**config.mk**
```make
export PLATFORM = asap7
export DESIGN_NAME = multi_digit_display_ctrl
export DESIGN_NICKNAME = d
export VERILOG_FILES = /design/src/rtl/multi_digit_display_ctrl.sv
export SDC_FILE = /design/constraint.sdc
export NUM_CORES = 1
export LEC_CHECK = 0
export ABC_CLOCK_PERIOD_IN_PS = 360
export CORE_ASPECT_RATIO = 0.8
export CORE_MARGIN = 1.5
export CORE_UTILIZATION = 49
export CORNER = BC
export DETAILED_ROUTE_END_ITERATION = 12
export DONT_BUFFER_PORTS = 1
export PLACE_DENSITY_LB_ADDON = 0.15
export SLEW_MARGIN = 10
export SYNTH_ARGS = -nofsm -noshare
export SYNTH_HDL_FRONTEND = slang
export SYNTH_SLANG_ARGS = --single-unit
```
**constraint.sdc**
```tcl
# times in ps, capacitances in fF
create_clock -name Clk -period 360 [get_ports Clk]
set_clock_uncertainty 15 [all_clocks]
set_input_delay 18 -clock Clk [delete_from_list [all_inputs] [get_ports Clk]]
set_output_delay 18 -clock Clk [all_outputs]
set_load 3 [all_outputs]
```
**src/rtl/multi_digit_display_ctrl.sv**
```systemverilog
// Time-multiplexed seven-segment driver with frame-synchronous
// channel capture and optional leading-zero blanking.
module multi_digit_display_ctrl #(
    parameter  int NUM_DIGITS  = 8,
    parameter  int NUM_CH      = 2,
    parameter  int REFRESH_DIV = 100000,
    localparam int CH_W        = 4 * NUM_DIGITS,
    localparam int IDX_W       = (NUM_DIGITS > 1) ? $clog2(NUM_DIGITS) : 1,
    localparam int SEL_W       = (NUM_CH > 1) ? $clog2(NUM_CH) : 1,
    localparam int PSC_W       = $clog2(REFRESH_DIV)
) (
    input  logic                   Clk,
    input  logic                   Reset,
    input  logic [NUM_CH*CH_W-1:0] Values,
    input  logic [SEL_W-1:0]       ChSel,
    input  logic                   Update,
    input  logic                   BlankLZ,
    output logic [6:0]             out7,
    output logic [NUM_DIGITS-1:0]  en_out,
    output logic                   FrameDone
);

    logic [PSC_W-1:0] psc;
    logic [IDX_W-1:0] idx;
    logic [CH_W-1:0]  staging;
    logic [CH_W-1:0]  display;
    logic             pending;

    logic [CH_W-1:0]  sel_val;
    logic [3:0]       cur_nib;
    logic             blank;
    logic             tc;
    logic             last_dig;
    logic             frame_end;

    function automatic logic [6:0] hex7(input logic [3:0] n);
        logic [6:0] s;
        case (n)
            4'h0: s = 7'b1000000;
            4'h1: s = 7'b1111001;
            4'h2: s = 7'b0100100;
            4'h3: s = 7'b0110000;
            4'h4: s = 7'b0011001;
            4'h5: s = 7'b0010010;
            4'h6: s = 7'b0000010;
            4'h7: s = 7'b1111000;
            4'h8: s = 7'b0000000;
            4'h9: s = 7'b0010000;
            4'hA: s = 7'b0001000;
            4'hB: s = 7'b0000011;
            4'hC: s = 7'b1000110;
            4'hD: s = 7'b0100001;
            4'hE: s = 7'b0000110;
            default: s = 7'b0001110;
        endcase
        return s;
    endfunction

    // Channel mux; out-of-range selects capture zero
    always_comb begin
        sel_val = '0;
        for (int k = 0; k < NUM_CH; k++) begin
            if (ChSel == SEL_W'(k))
                sel_val = Values[k*CH_W +: CH_W];
        end
    end

    // Current digit nibble and leading-zero detection
    always_comb begin
        cur_nib = 4'h0;
        blank   = BlankLZ && (idx != '0);
        for (int k = 0; k < NUM_DIGITS; k++) begin
            if (idx == IDX_W'(k))
                cur_nib = display[k*4 +: 4];
            if (IDX_W'(k) >= idx && display[k*4 +: 4] != 4'h0)
                blank = 1'b0;
        end
    end

    assign tc        = (psc == PSC_W'(REFRESH_DIV - 1));
    assign last_dig  = (idx == IDX_W'(NUM_DIGITS - 1));
    assign frame_end = tc && last_dig;

    // Scan counters, double buffer and registered outputs
    always_ff @(posedge Clk or posedge Reset) begin
        if (Reset) begin
            psc       <= '0;
            idx       <= '0;
            staging   <= '0;
            display   <= '0;
            pending   <= 1'b0;
            en_out    <= '1;
            out7      <= 7'h7F;
            FrameDone <= 1'b0;
        end else begin
            if (tc) begin
                psc <= '0;
                if (last_dig)
                    idx <= '0;
                else
                    idx <= idx + IDX_W'(1);
            end else begin
                psc <= psc + PSC_W'(1);
            end

            if (frame_end && pending) begin
                display <= staging;
                pending <= 1'b0;
            end
            // A coincident capture lands after the swap and stays pending
            if (Update) begin
                staging <= sel_val;
                pending <= 1'b1;
            end

            en_out    <= ~(NUM_DIGITS'(1) << idx);
            out7      <= blank ? 7'h7F : hex7(cur_nib);
            FrameDone <= frame_end;
        end
    end

endmodule
```
==> impl_metrics.yaml, run 1 <==
status:
  status: "finished, violations left"
  violations: "hold timing"
timing:
  worst-slew-pin-transition_ps: 263.2
  slew_violations: 0
  hold_viol_final: 7
  setup_viol: 0
  period_share_pct: 83.24
  setup_ws_ps: 60.34
  holdWs_ps: -4.648
  rsz0062_at_grt: "no"
  final.min_clock_period_ps: 299.7
  fmax_mhz: 3337
  fin_setup_tns_ps: 0
  slew_headroom_pct: 17.75
die:
  start_util_pct: 50.58
  core-area_um2: 149.3
  die_w_um: 16.88
  io_pins: 85
  die_y_um: 14.10
  fp-row-count: 40
  die-area_um2: 238.0
clock_network:
  insertion_delay_ps: 51
  cts_max_level: 3
  cts_buffers: 9
  clock_path_buffers: 2
  clk_pin_slew_worst_paths_ps: 22
  cts.sinks: 101
  cts_tree: "done"
  root_buffer: "BUFx4"
worst_hold_path:
  hp-class: "primary input to asynchronous set/reset pin"
route:
  wl_m4_um: 173
  drc_errors: 0
  ant_nets: 0
  wl_m2_um: 586
  wl_per_cell_um: 1.838
  vias: 5792
  drt_first_pass_iters: 4
  route.m3.wl_um: 793
  wl_um: 1619
  via_per_inst: 6.574
  drt-initial-drc-count: 157
logic_synthesis:
  synthCells: 501
  seq_area_frac_synth_pct: 50.70
  synthDistinctLibCells: 29
  synth_warnings: 1
  netlist_area_um2: 75.51
  syn_avg_cell_area_um2: 0.1507
  synth_seq_cells: 101
worst_setup_path:
  required_ps: 383
  start_kind: "flop"
  cp.arrival_ps: 322
  critPathCaptureType: "flop"
  worstSetupPathType: "flop to flop"
  path_max_fanout: 5
global_route:
  overflow: 0
  grt_use_total_pct: 7.681
  grt_max_degree: 65
  grt_pass1_wl_um: 2403
  first_global_vias: 5092
layout:
  drive_above_1_share_pct: 41.82
  final_cell_area_um2: 98.07
  final_util_pct: 65.68
  nets: 865
  antenna_cells: 0
  syn_to_final_growth_pct: 29.87
place:
  place_ws_ps: 65.06
  port_buffers: 0
  dp_hpwl_um: 1022
  place.gp.congestion: 0.5866
  postPlaceCellArea_um2: 80.83
power_and_ir_drop:
  p_per_area_mw_per_mm2: 7223
  ir_worst_vdd_uv: 2549
  power.leakage_uw: 0.04900
run:
  drv_cap: 0
==> routing by layer <==
metal | GRT usage, % | vias up | part of all wire (%)
M1 | - | 2170 | -
M2 | 17.51 | 3208 | 36
M3 | 14.79 | 358 | 49
M4 | 2.970 | 56 | 11
M5 | 2.555 | 0 | 4.1
M6 | 0 | 0 | 0
M7 | 0 | - | 0
==> power by group <==
group	leakage, µW	internal (µW)	switching (µW)	total (µW)
combinational	0.0362	66.1	55.5	122
clock	0.00165	120	151	272
sequential	0.0111	300	15.1	315
==> cell type report <==
cell class	count	area, µm²
tap	80	2.333
fill	748	51.23
multi-input combinational	304	32.21
inverter	67	2.945
clock buffer	12	1.560
sequential	101	38.29
timing repair buffer	212	15.66
tie	101	4.418
clock inverter	4	0.6561
==> critical path, stage by stage, from the launching register on <==
cell and delay (ps):
DFFASRHQNx1 57, OR5x1 45, OR3x1 33, OR5x1 47, OR4x1 37, OR3x1 27, INVx1 8, AO21x2 15
==> per-stage QoR <==
step	instances	power [µW]
floorplan	601	380.4
global route	881	729.3
detailed placement	659	378.1
global placement	659	377.4
CTS	814	687.3
finish	881	708.3
==> layout by cell type (no fill, tap or decap), types with 3 or more instances in the layout <==
cell	count
AND2x2	39
AND3x1	7
AND4x1	6
AND5x1	3
AO21x1	6
AO221x1	6
AOI21x1	59
BUFx2	206
BUFx3	4
BUFx4	9
DFFASRHQNx1	101
INVx1	66
INVx5	3
NAND2x1	51
NOR2x1	10
NOR3x1	3
OA211x2	37
OA21x2	8
OAI21x1	14
OAI22x1	3
OR2x2	5
OR3x1	19
OR4x1	7
OR5x1	3
TIEHIx1	101
XNOR2x2	6
XOR2x2	7
==> cell families after synthesis <==
family                   count (synthesis)  synth area share (%)
XOR/XNOR                                13                 2.761
adder cells (fa/ha/maj)                  1                0.1738
buffers and inverters                   95                 6.584
AND/OR/NAND/NOR                        153                 18.50
flip-flops                             101                 50.70
AO/OA/AOI/OAI                          137                 21.22
other                                    1               0.05793
==> flip-flops by register name, indices dropped and copies added, names as in the netlist <==
| name | flops |
|---|---|
| out7 | 7 |
| psc | 17 |
| staging | 32 |
| FrameDone | 1 |
| pending | 1 |
| en_out | 8 |
| display | 32 |
| idx | 3 |
==> path summary, 6_finish.rpt <==
| path | slack, ps | to | cells after the start | start |
|---|---|---|---|---|
| max in group asynchronous | 214 | display[8] | 3 | Reset |
| min in group Clk | -0.2 | staging[31] | 5 | ChSel |
| setup reg to reg | 60 | psc[16] | 7 | psc[0] |
| setup / recovery | 60 | psc[16] | 7 | psc[0] |
| hold reg to reg | 25 | display[22] | 1 | staging[22] |
| hold / removal | -5 | display[10] | 2 | Reset |
==> cells in the mapped netlist <==
library cell | n | share of area (%)
DFFASRHQNx1 | 101 | 51
INVx1 | 67 | 3.9
AOI21x1 | 59 | 9.1
NAND2x1 | 51 | 5.9
AND2x2 | 39 | 4.5
OA211x2 | 37 | 5.7
BUFx2 | 28 | 2.7
OR3x1 | 19 | 2.2
OAI21x1 | 14 | 2.2
NOR2x1 | 10 | 1.2
OA21x2 | 8 | 1.1
AND3x1 | 7 | 0.81
OR4x1 | 7 | 0.95
XOR2x2 | 7 | 1.5
AND4x1 | 6 | 0.81
AO21x1 | 6 | 0.70
AO221x1 | 6 | 1.2
XNOR2x2 | 6 | 1.3
OR2x2 | 5 | 0.58
AND5x1 | 3 | 0.46
NOR3x1 | 3 | 0.64
OAI22x1 | 3 | 0.58
OR5x1 | 3 | 0.46
AO21x2 | 1 | 0.14
AO222x2 | 1 | 0.23
AO32x1 | 1 | 0.15
AO33x2 | 1 | 0.19
MAJx2 | 1 | 0.17
TIEHIx1 | 1 | 0.058
==> repair_timing <==
item | in CTS | in global routing
setup buffers | 0 | 0
gates resized for setup | 0 | 0
endpoints found under the hold margin | 85 | 30
hold buffers | 139 | 67
setup endpoints to repair | 0 | 0
Power figures use the tool's default switching activity.
==> run 2: changes to the inputs <==
--- a/config.mk
+++ b/config.mk
@@ -5,7 +5,7 @@
 export SDC_FILE = /design/constraint.sdc
 export NUM_CORES = 1
 export LEC_CHECK = 0
-export ABC_CLOCK_PERIOD_IN_PS = 360
+export ABC_CLOCK_PERIOD_IN_PS = 290
 export CORE_ASPECT_RATIO = 0.8
 export CORE_MARGIN = 1.5
 export CORE_UTILIZATION = 49
==> constraint.sdc (replaced) <==
# times in ps, capacitances in fF
create_clock -name Clk -period 290 [get_ports Clk]
set_clock_uncertainty 15 [all_clocks]
set_input_delay 14.5 -clock Clk [delete_from_list [all_inputs] [get_ports Clk]]
set_output_delay 14.5 -clock Clk [all_outputs]
set_load 3 [all_outputs]
==> run 2 against run 1 <==
Effect of this change: the flow still finishes with violations (hold timing); via count up 3.0%; count of clock-buffer cells in the layout down 2; sequential cell count unchanged; combinational power up 34%; wire length up 3.0%; critical path depth unchanged; total power up 19%; sequential power up 24%; critical path type unchanged; largest power group unchanged.
==> impl_metrics.yaml, run 2 (same netlist as run 1, synthesis figures left out) <==
status:
  status: "finished, violations left"
  violations: "hold timing"
global_route:
  overflow: 0
  first_global_vias: 5044
  grt_pass1_wl_um: 2368
  grt_use_total_pct: 7.605
  grt_max_degree: 65
layout:
  top_regs: "display (32), staging (32), psc (17)"
  antenna_cells: 0
  final_util_pct: 67.71
  finalNonFillerCells: 929
  layout_commonest_cell: "BUFx2"
  final_cell_mix: "BUFx2, DFFASRHQNx1, TIEHIx1, INVx1, AOI21x1"
  syn_to_final_growth_pct: 33.87
  nets: 913
  drive_above_1_share_pct: 45.11
worst_setup_path:
  start_kind: "flop"
  rr_worst_depth: 7
  reg2reg_to: "psc[16]"
  timing.rr.start: "psc[1]"
  worstSetupPathType: "flop to flop"
  r2r_setup_slack_ps: 23
  cp.arrival_ps: 288
  path_max_fanout: 4
  startpoint: "psc[1]"
  critPathCaptureType: "flop"
  required_ps: 311
die:
  io_pins: 85
  die_w_um: 16.88
  core-area_um2: 149.3
  die_y_um: 14.10
  start_util_pct: 50.58
  die-area_um2: 238.0
  fp-row-count: 40
clock_network:
  postCtsSetupBuffers: 0
  root_buffer: "BUFx4"
  cts_tree: "done"
  cts_resized: 0
  cts_buffers: 9
  insertion_delay_ps: 51
  cts_max_level: 3
  clk_pin_slew_worst_paths_ps: 22
  clock_path_buffers: 2
  cts.sinks: 101
  hold_buffers: 138
timing:
  fmax_mhz: 3751
  slew_violations: 0
  fin_setup_tns_ps: 0
  slew_headroom_pct: 55.50
  worst-slew-pin-transition_ps: 142.4
  hold_viol_final: 1
  setup_viol: 0
  final.min_clock_period_ps: 266.6
  rsz0062_at_grt: "no"
  holdWs_ps: -1.270
  period_share_pct: 91.94
power_and_ir_drop:
  p_per_area_mw_per_mm2: 8331
  finalPower_uw: 842.1
  power.leakage_uw: 0.05164
  ir_worst_vdd_uv: 3658
route:
  wl_per_cell_um: 1.795
  via_per_inst: 6.423
  wl_um: 1668
  drc_errors: 0
  vias: 5967
  drt-initial-drc-count: 119
  drt_first_pass_iters: 4
  ant_nets: 0
place:
  dp_cells: 670
  port_buffers: 0
  dp_hpwl_um: 1052
  place.gp.congestion: 0.5664
run:
  drv_cap: 0
worst_hold_path:
  hp-class: "primary input to asynchronous set/reset pin"
[run 2: cell count changes in the layout (fill, tap and decap cells not counted), moves of 2 or more]
cell and delta:
BUFx2 +37, BUFx3 +12, BUFx12 -2, INVx3 +2
[run 2: area by class of cell]
cell class	count	area, µm²
Clock buffer	10	1.094
Clock inverter	6	0.5395
Fill cell	744	48.22
Inverter	67	2.945
Multi-Input combinational cell	304	32.21
Sequential cell	101	38.29
Tap cell	80	2.333
Tie cell	101	4.418
Timing Repair Buffer	260	19.26
[run 2: where the power goes]
group	internal, µW	switching, µW	total [µW]
Sequential	372	18.5	391
Clock	105	184	288
Combinational	92.2	70.9	163
[run 2: critical path: stages (launching register included)]
cell and delay, ps:
DFFASRHQNx1 54, OR5x1 37, OR3x1 24, OR5x1 36, OR4x1 35, OR3x1 28, INVx1 8, AO21x2 15
[run 2: worst max path at each step]
stage / endpoint / slack, ps / depth (start not counted)
global route: out7[5] / 18 / 8
floorplan: psc[16] / 7 / 7
detailed placement: psc[16] / 29 / 7
CTS: psc[16] / 24 / 7
global placement: psc[16] / 32 / 7
finish: psc[16] / 23 / 7
[run 2: through the flow]
step	instance area, µm²	setup slack [ps]
detailed placement	81.74	28.90
finish	101.1	23.37
global placement	81.74	31.58
global route	101.1	18.22
CTS	93.43	23.73
floorplan	79.90	6.957
[run 2: per-layer routing]
metal / wire [µm] / vias up / global-route usage (%)
M7: 0 / - / 0
M6: 0 / 0 / 0
M5: 56 / 0 / 2.123
M4: 172 / 60 / 3.317
M3: 831 / 360 / 14.88
M2: 607 / 3281 / 17.07
M1: - / 2266 / -
==> run 3: changes to the inputs <==
--- a/config.mk
+++ b/config.mk
@@ -13,6 +13,7 @@
 export DETAILED_ROUTE_END_ITERATION = 12
 export DONT_BUFFER_PORTS = 1
 export PLACE_DENSITY_LB_ADDON = 0.15
+export SETUP_SLACK_MARGIN = 50.0
 export SLEW_MARGIN = 10
 export SYNTH_ARGS = -nofsm -noshare
 export SYNTH_HDL_FRONTEND = slang
==> run 3 against run 2 <==
Effect of this change: sequential cell count is the same; clock power is 2% higher; combinational power fell by 7%; critical path type unchanged; worst hold slack improved by 2.9 ps; critical endpoint is now out7[3]; final cell count fell by 0.32%; critical path depth is 1 higher; final area up 1.2%; global-route usage grew 0.45 points; count of clock-buffer cells in the layout up 2; register-to-register slack improved by 22 ps; first-iteration DRC count increased by 8.4%; sequential share of layout area down 0.43 points; the run now ends clean.
==> impl_metrics.yaml, run 3 (same netlist as run 1, synthesis figures left out) <==
status:
  status: "complete, no violations"
worst_setup_path:
  path_max_fanout: 8
  r2r_setup_slack_ps: 45
  critPathCaptureType: "flop"
  worstSetupPathType: "flop to flop"
  start_kind: "flop"
  required_ps: 310
  cp.arrival_ps: 264
route:
  drt_first_pass_iters: 4
  wl_per_cell_um: 1.798
  ant_nets: 0
  drt-initial-drc-count: 129
  drc_errors: 0
  vias: 5922
  wl_um: 1665
  via_per_inst: 6.395
global_route:
  first_global_vias: 5302
  grt_pass1_wl_um: 2514
  grt_use_total_pct: 8.056
  overflow: 0
  grt_max_degree: 65
layout:
  top_regs: "display (32), staging (32), psc (17)"
  final_cell_mix: "BUFx2, DFFASRHQNx1, TIEHIx1, INVx1, AOI21x1"
  layout_commonest_cell: "BUFx2"
  seqCellArea_um2: 38.29
  drive_above_1_share_pct: 46.34
  final.fill_count: 743
  nets: 910
  final_util_pct: 68.49
  multi_input_area_um2: 32.59
  syn_to_final_growth_pct: 35.41
  antenna_cells: 0
clock_network:
  cts.sinks: 101
  cts_buffers: 9
  clock_path_buffers: 2
  clk_pin_slew_worst_paths_ps: 22
  cts_tree: "done"
  cts_max_level: 3
  insertion_delay_ps: 51
  root_buffer: "BUFx4"
power_and_ir_drop:
  ir_worst_vdd_uv: 3366
  p_per_area_mw_per_mm2: 8201
  power.leakage_uw: 0.05590
timing:
  setup_viol: 0
  rsz0062_at_grt: "yes"
  fmax_mhz: 4089
  period_share_pct: 84.33
  worst-slew-pin-transition_ps: 128.0
  final.min_clock_period_ps: 244.6
  hold_viol_final: 0
  slew_headroom_pct: 59.99
  slew_violations: 0
  setup_ws_ps: 45.44
  fin_setup_tns_ps: 0
place:
  port_buffers: 0
  place_ws_ps: 20.57
  dp_hpwl_um: 1049
  place.gp.congestion: 0.5786
die:
  die-area_um2: 238.0
  start_util_pct: 50.58
  die_y_um: 14.10
  core-area_um2: 149.3
  fp-row-count: 40
  io_pins: 85
  die_w_um: 16.88
run:
  drv_cap: 0
worst_hold_path:
  hp-class: "primary input to flop"
[run 3: cell count changes in the layout (fill, tap and decap cells not counted), sizes merged]
cell	previous run	this run
INV	73	71
BUF	270	269
[run 3: power breakdown]
group	switching (µW)	total, µW	leakage [µW]	internal [µW]
registers	18.7	391	0.0111	372
logic	69.6	152	0.0435	82.9
clock network	176	295	0.00131	119
total	264	839	0.0559	574
[run 3: final cells by class]
type	instances	share of cell area, %
tie cells	101	4.321
flip-flops and latches	101	37.44
inverters	67	2.937
multi-input cells	304	31.87
repair buffers	257	19.48
clock inverters	4	0.3565
well taps	80	2.281
clock buffers	12	1.312
[run 3: routing by layer]
metal,vias up,global-route usage [%],wire (µm)
M6,0,0,0
M1,2260,-,-
M7,-,0,0
M3,369,15.86,837
M4,56,2.805,173
M5,0,2.745,55
M2,3237,18.21,600
[run 3: worst max-delay path, cell delays in order (launching register included)]
cell and delay [ps]:
DFFASRHQNx1 52, BUFx3 23, OR2x2 19, OAI21x1 8, AO32x1 27, OR3x2 28, OR3x1 20, OA211x2 26
OAI22x1 10
[run 3: through the flow]
stage,cell area (µm²),hold slack (ps),power [µW],std cells
6_report,102.3,1.672,838.5,926
5_1_grt,102.3,1.759,865.2,926
4_1_cts,96.71,-17.73,815.7,856
3_5_place_dp,81.72,13.10,469.9,668
3_3_place_gp,81.72,12.88,468.7,668
2_1_floorplan,80.25,10.84,471.2,601
[run 3: final timing paths]
kind,startpoint,endpoint,cells after the start
max reg2reg,idx[2],out7[3],8
max in group asynchronous,Reset,out7[3],6
max,idx[2],out7[3],8
min,ChSel,staging[27],6
min in group asynchronous,Reset,en_out[5],6
min reg2reg,staging[3],display[3],1
[run 3: repair_timing]
item / CTS / global route
resized for setup: 12 / 10
pin swaps: 14 / 10
setup endpoints to repair: 43 / 34
setup buffers: 26 / 3
hold buffers: 144 / 67
endpoints found under the hold margin: 78 / 30
gates cloned: 2 / 0
